`src/rtl/md_ctrl_pkg.sv`:
```
// Shared encodings for the E-stage multiply/divide sequencing controller:
// md operation codes, md unit opsrc codes and controller state encodings.
package md_ctrl_pkg;

    typedef enum logic [3:0] {
        MDOP_NONE  = 4'd0,
        MDOP_MULT  = 4'd1,
        MDOP_MULTU = 4'd2,
        MDOP_DIV   = 4'd3,
        MDOP_DIVU  = 4'd4,
        MDOP_MFHI  = 4'd5,
        MDOP_MFLO  = 4'd6,
        MDOP_MTHI  = 4'd7,
        MDOP_MTLO  = 4'd8
    } md_op_e;

    localparam logic [1:0] ALU_MULT  = 2'd0;
    localparam logic [1:0] ALU_MULTU = 2'd1;
    localparam logic [1:0] ALU_DIV   = 2'd2;
    localparam logic [1:0] ALU_DIVU  = 2'd3;

    localparam logic [1:0] WSRC_NONE = 2'd0;
    localparam logic [1:0] WSRC_HI   = 2'd1;
    localparam logic [1:0] WSRC_LO   = 2'd2;

    typedef enum logic {
        ST_IDLE = 1'b0,
        ST_RUN  = 1'b1
    } md_state_e;

    // Ops that start the md unit (mult/multu/div/divu).
    function automatic logic is_md_arith(input logic [3:0] op);
        return (op >= MDOP_MULT) && (op <= MDOP_DIVU);
    endfunction

endpackage

```
`src/rtl/md_lat_cnt.sv`:
```
// Latency counter mirroring the md unit: loads the op latency on issue,
// counts down while running, and flags the final cycle (count == 1).
module md_lat_cnt (
    input  logic       Clk,
    input  logic       Reset,
    input  logic       i_clr,
    input  logic       i_load,
    input  logic [3:0] i_load_val,
    input  logic       i_dec,
    output logic       o_done
);

    logic [3:0] r_cnt;

    always_ff @(posedge Clk) begin
        if (Reset || i_clr)
            r_cnt <= 4'd0;
        else if (i_load)
            r_cnt <= i_load_val;
        else if (i_dec)
            r_cnt <= r_cnt - 4'd1;
    end

    assign o_done = (r_cnt == 4'd1);

endmodule

```
`src/rtl/md_ctrl.sv`:
```
// Sequencing controller for the E-stage md unit: decode, start/opsrc/wsrc,
// exact D-stage stall and flush forwarding. Define MD_STALL_STATS_EN for the stall-cycle counter.
module md_ctrl
    import md_ctrl_pkg::*;
#(
    parameter int MULT_CYC = 5,
    parameter int DIV_CYC  = 10
) (
    input  logic        Clk,
    input  logic        Reset,
    input  logic        valid_E,
    input  logic [3:0]  md_op_E,
    input  logic        md_use_D,
    input  logic        exc_flush,
    input  logic        md_busy,
    output logic        md_start,
    output logic [1:0]  md_opsrc,
    output logic [1:0]  md_wsrc,
    output logic        md_exc,
    output logic        stall_D,
    output logic [31:0] md_stall_cnt
);

    md_state_e  r_state;
    md_state_e  w_state_nxt;
    logic       w_issue;
    logic       w_done;
    logic [3:0] w_lat;

    always_comb begin
        w_issue     = valid_E & is_md_arith(md_op_E) & (r_state == ST_IDLE) & ~exc_flush;
        md_opsrc    = ALU_MULT;
        md_wsrc     = WSRC_NONE;
        w_lat       = 4'(DIV_CYC);
        w_state_nxt = r_state;

        case (md_op_E)
            MDOP_MULT:  begin md_opsrc = ALU_MULT;  w_lat = 4'(MULT_CYC); end
            MDOP_MULTU: begin md_opsrc = ALU_MULTU; w_lat = 4'(MULT_CYC); end
            MDOP_DIV:   md_opsrc = ALU_DIV;
            MDOP_DIVU:  md_opsrc = ALU_DIVU;
            default:    ;
        endcase

        if (valid_E && !exc_flush) begin
            if (md_op_E == MDOP_MTHI)      md_wsrc = WSRC_HI;
            else if (md_op_E == MDOP_MTLO) md_wsrc = WSRC_LO;
        end

        // An arith op seen while RUN is ignored; stall_D keeps it out of E.
        if (exc_flush)
            w_state_nxt = ST_IDLE;
        else begin
            case (r_state)
                ST_IDLE: if (w_issue) w_state_nxt = ST_RUN;
                ST_RUN:  if (w_done)  w_state_nxt = ST_IDLE;
                default: w_state_nxt = ST_IDLE;
            endcase
        end
    end

    always_ff @(posedge Clk) begin
        if (Reset) r_state <= ST_IDLE;
        else       r_state <= w_state_nxt;
    end

    md_lat_cnt u_cnt (
        .Clk        (Clk),
        .Reset      (Reset),
        .i_clr      (exc_flush),
        .i_load     (w_issue),
        .i_load_val (w_lat),
        .i_dec      (r_state == ST_RUN),
        .o_done     (w_done)
    );

    assign md_start = w_issue;
    assign md_exc   = exc_flush;
    assign stall_D  = md_use_D & ~exc_flush & (w_issue | (r_state == ST_RUN) | md_busy);

`ifdef MD_STALL_STATS_EN
    logic [31:0] r_stall_cnt;

    always_ff @(posedge Clk) begin
        if (Reset)        r_stall_cnt <= 32'd0;
        else if (stall_D) r_stall_cnt <= r_stall_cnt + 32'd1;
    end

    assign md_stall_cnt = r_stall_cnt;
`else
    assign md_stall_cnt = 32'd0;
`endif

endmodule

```
`config.mk`:
```
export PLATFORM = ihp-sg13g2
export DESIGN_NAME = md_ctrl
export DESIGN_NICKNAME = d
export VERILOG_FILES = /design/src/rtl/md_ctrl_pkg.sv /design/src/rtl/md_lat_cnt.sv /design/src/rtl/md_ctrl.sv
export SDC_FILE = /design/constraint.sdc
export NUM_CORES = 1
export LEC_CHECK = 0
export ABC_AREA = 0
export BUFFER_PORTS_ARGS = -buffer_cell sg13g2_buf_4
export CAP_MARGIN = 20
export CELL_PAD_IN_SITES_DETAIL_PLACEMENT = 0
export CELL_PAD_IN_SITES_GLOBAL_PLACEMENT = 1
export CORE_UTILIZATION = 24
export CTS_BUF_LIST = sg13g2_buf_16
export CTS_CLUSTER_DIAMETER = 50
export DETAILED_ROUTE_END_ITERATION = 7
export PLACE_DENSITY = 0.87
export SLEW_MARGIN = 20
export SYNTH_ARGS = -nofsm -noshare
export SYNTH_HDL_FRONTEND = slang
export SYNTH_SLANG_ARGS = --single-unit
```
`constraint.sdc`:
```
create_clock -name Clk -period 0.9 [get_ports Clk]
set_input_delay 0.135 -clock Clk [delete_from_list [all_inputs] [get_ports Clk]]
set_output_delay 0.135 -clock Clk [all_outputs]
set_load 0.01 [all_outputs]
```
==> results of run 1 <==
==> state kept, by name, indices dropped and copies added (netlist names) <==
| signal | cells |
|---|---|
| r_state | 1 |
| u_cnt.r_cnt | 4 |
==> power groups by stage <==
| stage | clock network, mW | logic, mW | registers (mW) |
|---|---|---|---|
| 2_1_floorplan | 0 | 0.0937 | 0.311 |
| 3_3_place_gp | 0 | 0.120 | 0.311 |
| 3_5_place_dp | 0 | 0.121 | 0.311 |
| 4_1_cts | 0.594 | 0.124 | 0.309 |
| 5_1_grt | 0.605 | 0.148 | 0.310 |
| 6_report | 0.589 | 0.133 | 0.309 |
==> worst min-delay path by stage <==
stage	start	endpoint	slack (ps)	cells after the start
floorplan	u_cnt.r_cnt[3]	u_cnt.r_cnt[3]	290	2
global placement	u_cnt.r_cnt[3]	u_cnt.r_cnt[3]	320	2
detailed placement	u_cnt.r_cnt[1]	u_cnt.r_cnt[1]	330	2
CTS	Reset	u_cnt.r_cnt[1]	290	3
global route	Reset	u_cnt.r_cnt[2]	320	3
finish	Reset	u_cnt.r_cnt[1]	290	3
==> cell families after synthesis <==
family	Yosys count	share of synthesized area, %
and+or+nand+nor	26	25.2
DFF	5	25.4
buffers and inverters	37	29.0
xor gates and xnor gates	2	3.01
other	2	1.50
AOI/OAI and AO/OA	15	16.0
==> layer usage <==
layer	global-route usage (%)	vias up	wire length, microns
Metal1	-	286	-
Metal2	9.65	205	1500
Metal3	4.16	4	868
Metal4	0	0	7
Metal5	0	-	0
==> synthesized netlist by cell type <==
cell,number
and4_2,1
buf_8,1
dfrbpq_1,5
o21ai_1,5
nor3_1,3
a221oi_1,1
or2_1,2
nor2b_1,4
or3_2,1
nand2_1,1
nor2b_2,1
buf_1,33
a22oi_1,3
inv_1,3
tiehi,1
a21oi_1,4
xnor2_1,2
nor2_1,10
nand3_1,1
a21o_1,2
tielo,1
and4_1,2
==> area by class of cell <==
class	instances	area [sq um]
Clock inverter	1	5.44
Timing Repair Buffer	27	325
Multi-Input combinational cell	43	441
Tie cell	37	269
Clock buffer	3	136
Inverter	3	16.3
Sequential cell	5	247
Fill cell	271	2360
==> stage by stage <==
| step | utilization [%] | hold WS (ps) |
|---|---|---|
| 2_1_floorplan | - | 291 |
| 3_3_place_gp | 33.3 | 319 |
| 3_5_place_dp | 33.3 | 332 |
| 4_1_cts | 37.6 | 289 |
| 5_1_grt | 37.8 | 324 |
| 6_report | 37.8 | 290 |
==> repair_timing <==
| item | 4_1_cts | 5_1_grt |
|---|---|---|
| pin swaps | 1 | 1 |
| resized for setup | 2 | 3 |
| setup buffers | 2 | 0 |
| endpoints found under the setup margin | 3 | 6 |
==> worst reg2reg max path, stage by stage, from the launching register on <==
cell and delay, ps:
dfrbpq_2 180, nor2_2 40, and4_1 140, or2_1 100
buf_1 80, o21ai_1 40, a221oi_1 130
==> results.ini, run 1 <==
[status]
status=finished with violations
violations=setup timing

[synth]
synth_top_area_share_pct=25.4
yosysUniqueCellTypes=22
postSynthCellCount=87
synth_top_cell_by_area=dfrbpq_1
synth-seq-area-share_pct=25.4
syn_area_sq_um=965
avgSynthCellArea_sq_um=11.1
yosys-top-cells-area=dfrbpq_1 (25%), buf_1 (25%), nor2_1 (7.5%), o21ai_1 (4.7%), a21oi_1 (3.8%)
synth_seq_cells=5
yosys_warnings=1

[finish]
fin_area_sq_mm=0.00144
antenna_cells=0
nNetsFinal=130
drive_above_1_share_pct=23.5
final_cell_mix=tielo (32), buf_4 (15), buf_1 (9)
area_growth_pct=49.1
fin_cells=119
final_common_cell=tielo

[power_and_ir_drop]
sw_frac_of_total_pct=17.5
p_int_uw=850
ir_drop_mv=1.72
total_power_mw=1.03
p_seq_share_pct=30.0
p_clk_share_pct=57.1
power_density_mw_per_mm2=717
p_leak_nw=154
pwr-share-comb_pct=12.9
netSwitchingPower_uw=181

[route]
viasPerCell=4.16
drt_iter0_markers=11
drcViolationCount=0
drt-total-wl_microns=2380
vias=495
wl_per_cell_microns=20.0
drt.antenna.violating_nets=0
dr.pass1.iters=3

[floorplan]
rows=16
num_tap_cells=0
start_util_pct=25.4
fp.dieW_microns=98.4
die_area_sq_mm=0.00969
pin_count=49
fp.dieH_microns=98.4
core_area_sq_mm=0.00380

[critical_path]
critPathArrivalTime_ps=790
ff2ff_path_depth=6
worstPathRequired_ps=760
end_kind=output port
critPathLaunch=r_state
crit_family=simple AND/OR/NAND/NOR gates
reg2reg_slack_ps=40
cp_slowest_cell=dfrbpq_2
path_max_fanout=2
worstSetupStartpointType=register
r2r_start=r_state
timing.rr.end=u_cnt.r_cnt[3]
crit_end=stall_D
critical_path_class=reg -> out
crit_top_cell=nor2_2
crit_buf_inv=1
max_stage_delay_ps=180
path_depth=6
crit_chain=nor2_2, and4_1, or2_1, nor2_2, nor3_2, buf_4

[placement]
post-place-cells=114
place.gp.congestion=0.531
dp_hpwl_microns=2080
place.port_buffers=16
pre_cts_slack_ps=-70.0
dpl_cell_area_sq_mm=0.00126

[clocking]
cts_root_buf=buf_16
path_clk_slew_ps=20
cts_made_buffers=3
clock_path_buffers=2
hold_buffers=0
cts_tree=done
clock_latency_ps=120
cts_max_level=1
clkSinkCount=5

[sta]
hold_viol_final=0
rsz0062_at_grt=yes
setup_slack_ps=-28.0
period_share_pct=103
fin_crit_ps=928
worst_slew_pin_slew_ps=205
fin_skew_ps=1.17
final_max_slew_viol_count=0
fin_setup_tns_ps=-54.1
maxSlewHeadroom_pct=91.8
fmax_ghz=1.08
setup_viol=2
drv_fanout=0

[global_routing]
gr-total-overflow=0
antenna_found_initial=0
grt_pass1_wl_microns=3460
grt_max_degree=8
grt_pass1_vias=517
track_usage_pct=3.27

[min_path]
min_path_type=in -> reg

[job]
max_cap_viol_count=0

Power figures use the tool's default switching activity.
==> inputs of run 2 (changes only) <==
--- a/config.mk
+++ b/config.mk
@@ -14,7 +14,7 @@
 export CTS_BUF_LIST = sg13g2_buf_16
 export CTS_CLUSTER_DIAMETER = 50
 export DETAILED_ROUTE_END_ITERATION = 7
-export PLACE_DENSITY = 0.87
+export PLACE_DENSITY = 0.8
 export SLEW_MARGIN = 20
 export SYNTH_ARGS = -nofsm -noshare
 export SYNTH_HDL_FRONTEND = slang
==> results.ini, run 2 (synthesis gave the netlist of run 1 again) <==
[placement]
place.port_buffers=16  ; unchanged
dpl_cell_area_sq_mm=0.00128  ; was 0.00126 sq mm
place.gp.congestion=0.545  ; was 0.531
dp_hpwl_microns=2070  ; was 2080 microns

[min_path]
min_path_type=in -> reg  ; unchanged
min_from=Reset  ; unchanged

[route]
wl_metal2_microns=1330  ; was 1500 microns
dr.pass1.iters=4  ; was 3
wl_metal3_microns=965  ; was 868 microns
drt_iter0_markers=8  ; was 11
drt-total-wl_microns=2300  ; was 2380 microns
wl_metal4_microns=6  ; was 7 microns
drcViolationCount=0  ; unchanged
viasPerCell=4.09  ; was 4.16
vias=491  ; was 495
wl_per_cell_microns=19.2  ; was 20.0 microns
drt.antenna.violating_nets=0  ; unchanged

[sta]
fin_skew_ps=0.128  ; was 1.17 ps
hold_viol_final=0  ; unchanged
fin_setup_tns_ps=-41.8  ; was -54.1 ps
drv_fanout=0  ; unchanged
maxSlewHeadroom_pct=91.9  ; was 91.8%
rsz0062_at_grt=yes  ; unchanged
setup_viol=3  ; was 2
fin_crit_ps=923  ; was 928 ps
period_share_pct=103  ; about the same
setup_slack_ps=-23.0  ; was -28.0 ps
worst_slew_pin_slew_ps=204  ; was 205 ps
fmax_ghz=1.08  ; about the same
final_max_slew_viol_count=0  ; unchanged

[floorplan]
die_area_sq_mm=0.00969  ; unchanged
start_util_pct=25.4  ; unchanged
fp.dieW_microns=98.4  ; unchanged
pin_count=49  ; unchanged
core_area_sq_mm=0.00380  ; unchanged
rows=16  ; unchanged
fp.dieH_microns=98.4  ; unchanged
num_tap_cells=0  ; unchanged

[clocking]
clkSinkCount=5  ; unchanged
cts_tree=done  ; unchanged
cts_root_buf=buf_16  ; unchanged
path_clk_slew_ps=20  ; about the same
clock_path_buffers=2  ; unchanged
cts_made_buffers=3  ; unchanged
clock_latency_ps=120  ; about the same
cts_max_level=1  ; unchanged

[power_and_ir_drop]
sw_frac_of_total_pct=17.2  ; was 17.5%
p_int_uw=856  ; was 850 uW
power_density_mw_per_mm2=694  ; was 717 mW/mm^2
p_clk_share_pct=56.6  ; was 57.1%
ir_drop_mv=5.43  ; was 1.72 mV
p_leak_nw=154  ; about the same
pwr-share-comb_pct=13.5  ; was 12.9%
p_seq_share_pct=29.9  ; was 30.0%
netSwitchingPower_uw=178  ; was 181 uW

[finish]
regMostFlops=u_cnt.r_cnt  ; unchanged
fin_area_sq_mm=0.00149  ; was 0.00144 sq mm
final_common_cell=tielo  ; unchanged
largest_reg_flops=4  ; unchanged
nNetsFinal=131  ; was 130
reg.largest.list=u_cnt.r_cnt: 4 flops, r_state: 1 flops  ; unchanged
fillers=260  ; was 271
drive_above_1_share_pct=28.3  ; was 23.5%
antenna_cells=0  ; unchanged
area_growth_pct=54.3  ; was 49.1%
final_cell_mix=tielo (32), buf_4 (15), nor2_1 (7)  ; was tielo (32), buf_4 (15), buf_1 (9)

[critical_path]
crit_top_cell=nor2_2  ; unchanged
worstSetupStartpointType=register  ; unchanged
crit_end=stall_D  ; unchanged
max_stage_delay_ps=180  ; about the same
crit_chain=nor2_2, and4_1, or2_1, nor2_2, nor3_2, buf_4  ; unchanged
critPathArrivalTime_ps=790  ; about the same
path_max_fanout=2  ; unchanged
timing.rr.end=u_cnt.r_cnt[1]  ; was u_cnt.r_cnt[3]
critPathLaunch=r_state  ; unchanged
worstPathRequired_ps=760  ; about the same
ff2ff_path_depth=7  ; was 6
r2r_start=r_state  ; unchanged
reg2reg_slack_ps=50  ; was 40 ps
end_kind=output port  ; unchanged
cp_slowest_cell=dfrbpq_2  ; unchanged
critical_path_class=reg -> out  ; unchanged

[status]
violations=setup timing  ; unchanged
status=finished with violations  ; unchanged

[global_routing]
antenna_found_initial=0  ; unchanged
grt_pass1_vias=554  ; was 517
grt_pass1_wl_microns=3610  ; was 3460 microns
track_usage_pct=3.55  ; was 3.27%
grt_max_degree=8  ; unchanged
gr-total-overflow=0  ; unchanged

[job]
max_cap_viol_count=0  ; unchanged

==> run 2: per-stage QoR <==
step	total power, mW	cells	utilization (%)	hold slack, ps	setup WS (ps)
floorplan	0.404	122	-	291	6.69
global placement	0.432	114	33.6	315	-77.4
detailed placement	0.434	114	33.6	316	-85.0
CTS	1.03	120	37.9	280	-33.5
global route	1.07	120	39.2	308	-78.6
finish	1.03	120	39.2	276	-23.0
==> run 2: final cells by class <==
cell class / instances / area (sq um) / share of cell area (%)
Tie cell: 37 / 269 / 18.0
Inverter: 3 / 16.3 / 1.10
Clock buffer: 3 / 136 / 9.14
Multi-Input combinational cell: 43 / 448 / 30.1
Timing Repair Buffer: 28 / 368 / 24.7
Sequential cell: 5 / 247 / 16.6
Clock inverter: 1 / 5.44 / 0.365
==> run 2: timing repair <==
| item | 4_1_cts | 5_1_grt |
|---|---|---|
| setup buffers | 2 | 0 |
| gates resized for setup | 1 | 11 |
| hold buffers | 0 | 0 |
| pin swaps | 1 | 4 |
| endpoints found under the setup margin | 2 | 10 |
| endpoints found under the hold margin | 0 | 0 |
==> run 2: routing by layer <==
layer | track usage [%] | part of all wire (%)
Metal5 | 0 | 0
Metal4 | 0 | 0.26
Metal2 | 9.49 | 58
Metal3 | 5.28 | 42
==> run 2: critical path, delay by kind of cell (launching register included) <==
kind	cells	cell delay [ps]
buffers and inverters	1	110
flip-flops	1	180
AND/OR/NAND/NOR	5	380
==> run 2: worst min path at each step <==
| stage | to | slack (ps) | depth (start not counted) |
|---|---|---|---|
| after floorplan | u_cnt.r_cnt[3] | 290 | 2 |
| after global placement | u_cnt.r_cnt[3] | 320 | 2 |
| after detailed placement | u_cnt.r_cnt[3] | 320 | 2 |
| after CTS | u_cnt.r_cnt[2] | 280 | 3 |
| after global routing | u_cnt.r_cnt[2] | 310 | 3 |
| final | u_cnt.r_cnt[1] | 280 | 3 |
==> run 2: power by group through the flow <==
stage / sequential [mW] / clock (mW) / combinational, mW
after floorplan: 0.311 / 0 / 0.0937
after global placement: 0.310 / 0 / 0.121
after detailed placement: 0.311 / 0 / 0.123
after CTS: 0.309 / 0.594 / 0.126
after global routing: 0.310 / 0.606 / 0.157
final: 0.309 / 0.585 / 0.140
==> inputs of run 3 (changes only) <==
--- a/config.mk
+++ b/config.mk
@@ -14,7 +14,9 @@
 export CTS_BUF_LIST = sg13g2_buf_16
 export CTS_CLUSTER_DIAMETER = 50
 export DETAILED_ROUTE_END_ITERATION = 7
+export GPL_ROUTABILITY_DRIVEN = 0
 export PLACE_DENSITY = 0.8
+export REMOVE_ABC_BUFFERS = 1
 export SLEW_MARGIN = 20
 export SYNTH_ARGS = -nofsm -noshare
 export SYNTH_HDL_FRONTEND = slang
==> results.ini, run 3 (synthesis gave the netlist of run 1 again) <==
[status]
status=finished with violations  ; unchanged
violations=setup timing  ; unchanged

[power_and_ir_drop]
total_power_mw=1.03  ; about the same
ir_drop_mv=6.63  ; was 5.43 mV
power_density_mw_per_mm2=708  ; was 694 mW/mm^2
p_leak_nw=154  ; about the same

[floorplan]
pin_count=49  ; unchanged
start_util_pct=25.4  ; unchanged
num_tap_cells=0  ; unchanged
fp.dieW_microns=98.4  ; unchanged
rows=16  ; unchanged
core_area_sq_mm=0.00380  ; unchanged
fp.dieH_microns=98.4  ; unchanged
die_area_sq_mm=0.00969  ; unchanged

[route]
drt-total-wl_microns=2310  ; was 2300 microns
drt.antenna.violating_nets=0  ; unchanged
wl_per_cell_microns=19.4  ; was 19.2 microns
viasPerCell=4.16  ; was 4.09
drcViolationCount=0  ; unchanged
vias=495  ; was 491
drt_iter0_markers=44  ; was 8
dr.pass1.iters=4  ; unchanged

[clocking]
clock_latency_ps=120  ; about the same
cts_root_buf=buf_16  ; unchanged
cts_tree=done  ; unchanged
path_clk_slew_ps=20  ; about the same
hold_buffers=0  ; unchanged
clkSinkCount=5  ; unchanged
cts_made_buffers=3  ; unchanged
clock_path_buffers=2  ; unchanged
cts_max_level=1  ; unchanged

[critical_path]
worstSetupStartpointType=primary input  ; was register
worstPathRequired_ps=760  ; about the same
max_stage_delay_ps=220  ; was 180 ps
cp_slowest_cell=and4_2  ; was dfrbpq_2
crit_family=simple AND/OR/NAND/NOR gates  ; unchanged
crit_top_cell=buf_4  ; was nor2_2
critical_path_class=in -> out  ; was reg -> out
critPathArrivalTime_ps=810  ; was 790 ps
end_kind=output port  ; unchanged
path_max_fanout=3  ; was 2
crit_buf_inv=2  ; was 1
crit_chain=buf_4, nor2b_2, nor2b_1, and4_2, buf_4  ; was nor2_2, and4_1, or2_1, nor2_2, nor3_2, buf_4

[global_routing]
antenna_found_initial=0  ; unchanged
grt_pass1_wl_microns=3550  ; was 3610 microns
grt_pass1_vias=524  ; was 554
track_usage_pct=3.55  ; unchanged
grt_max_degree=8  ; unchanged
gr-total-overflow=0  ; unchanged

[sta]
maxSlewHeadroom_pct=91.8  ; was 91.9%
hold_viol_final=0  ; unchanged
worst_slew_pin_slew_ps=207  ; was 204 ps
drv_fanout=0  ; unchanged
setup_viol=3  ; unchanged
fin_crit_ps=943  ; was 923 ps
period_share_pct=105  ; was 103%
fin_setup_tns_ps=-102  ; was -41.8 ps
final_max_slew_viol_count=0  ; unchanged
rsz0062_at_grt=yes  ; unchanged
fin_skew_ps=0.289  ; was 0.128 ps
fmax_ghz=1.06  ; was 1.08 GHz
setup_slack_ps=-42.9  ; was -23.0 ps

[finish]
regMostFlops=u_cnt.r_cnt  ; unchanged
largest_reg_flops=4  ; unchanged
antenna_cells=0  ; unchanged
final_common_cell=tielo  ; unchanged
nNetsFinal=130  ; was 131
final_cell_mix=tielo (32), buf_4 (16), buf_1 (9)  ; was tielo (32), buf_4 (15), nor2_1 (7)
fin_area_sq_mm=0.00146  ; was 0.00149 sq mm
reg.largest.list=u_cnt.r_cnt: 4 flops, r_state: 1 flops  ; unchanged
drive_above_1_share_pct=26.1  ; was 28.3%
final_util_pct=38.3  ; was 39.2%
area_growth_pct=50.9  ; was 54.3%

[placement]
dpl_cell_area_sq_mm=0.00127  ; was 0.00128 sq mm
place.port_buffers=16  ; unchanged
dp_hpwl_microns=2040  ; was 2070 microns

[min_path]
min_path_type=in -> reg  ; unchanged

[job]
max_cap_viol_count=0  ; unchanged

## run 3: changes by cell type in the layout (fill, tap and decap cells not counted)
cell	previous run	this run
buf_8	3	1
buf_1	6	9
buf_4	15	16
a21oi_1	4	3
a21oi_2	0	1
buf_2	4	1
## run 3: path summary, 6_finish.rpt
path,end,depth (start not counted),slack (ps),from
max,md_wsrc[0],5,-40,valid_E
max reg2reg,u_cnt.r_cnt[1],7,20,r_state
min,u_cnt.r_cnt[1],3,290,Reset
min reg2reg,u_cnt.r_cnt[3],2,320,u_cnt.r_cnt[3]
## run 3: worst min-delay path: stages
cell and delay (ps):
buf_4 60, or2_1 120, a21oi_1 50
## run 3: final cells by class
class / count / area (sq um)
fill: 256 / 2350
clock buffer: 3 / 136
timing repair buffer: 27 / 330
sequential: 5 / 247
inverter: 3 / 16.3
tie: 37 / 269
multi-input combinational: 43 / 454
clock inverter: 1 / 5.44
## run 3: per-stage QoR
stage               hold WS [ps]  setup WS [ps]  instances
CTS                          278          -33.8        119
floorplan                    270          -23.4         88
global placement             315           -111        113
finish                       286          -42.9        119
global route                 320           -103        119
detailed placement           318           -123        113
## run 3: timing repair
action | 4_1_cts | 5_1_grt
gates resized for setup | 1 | 6
pin swaps | 1 | 2
setup buffers | 2 | 1
endpoints found under the setup margin | 2 | 7
## run 3: report_power, final
part	switching, mW	internal, mW
Sequential	0.00190	0.307
Clock	0.100	0.486
Combinational	0.0780	0.0569
Total	0.180	0.851
## run 3: routing by layer
metal   up-vias  wire length (microns)  track usage [%]
Metal1      288                      -                -
Metal2      205                   1340             9.60
Metal3        2                    956             5.20
Metal4        0                     11                0
Metal5        -                      0                0
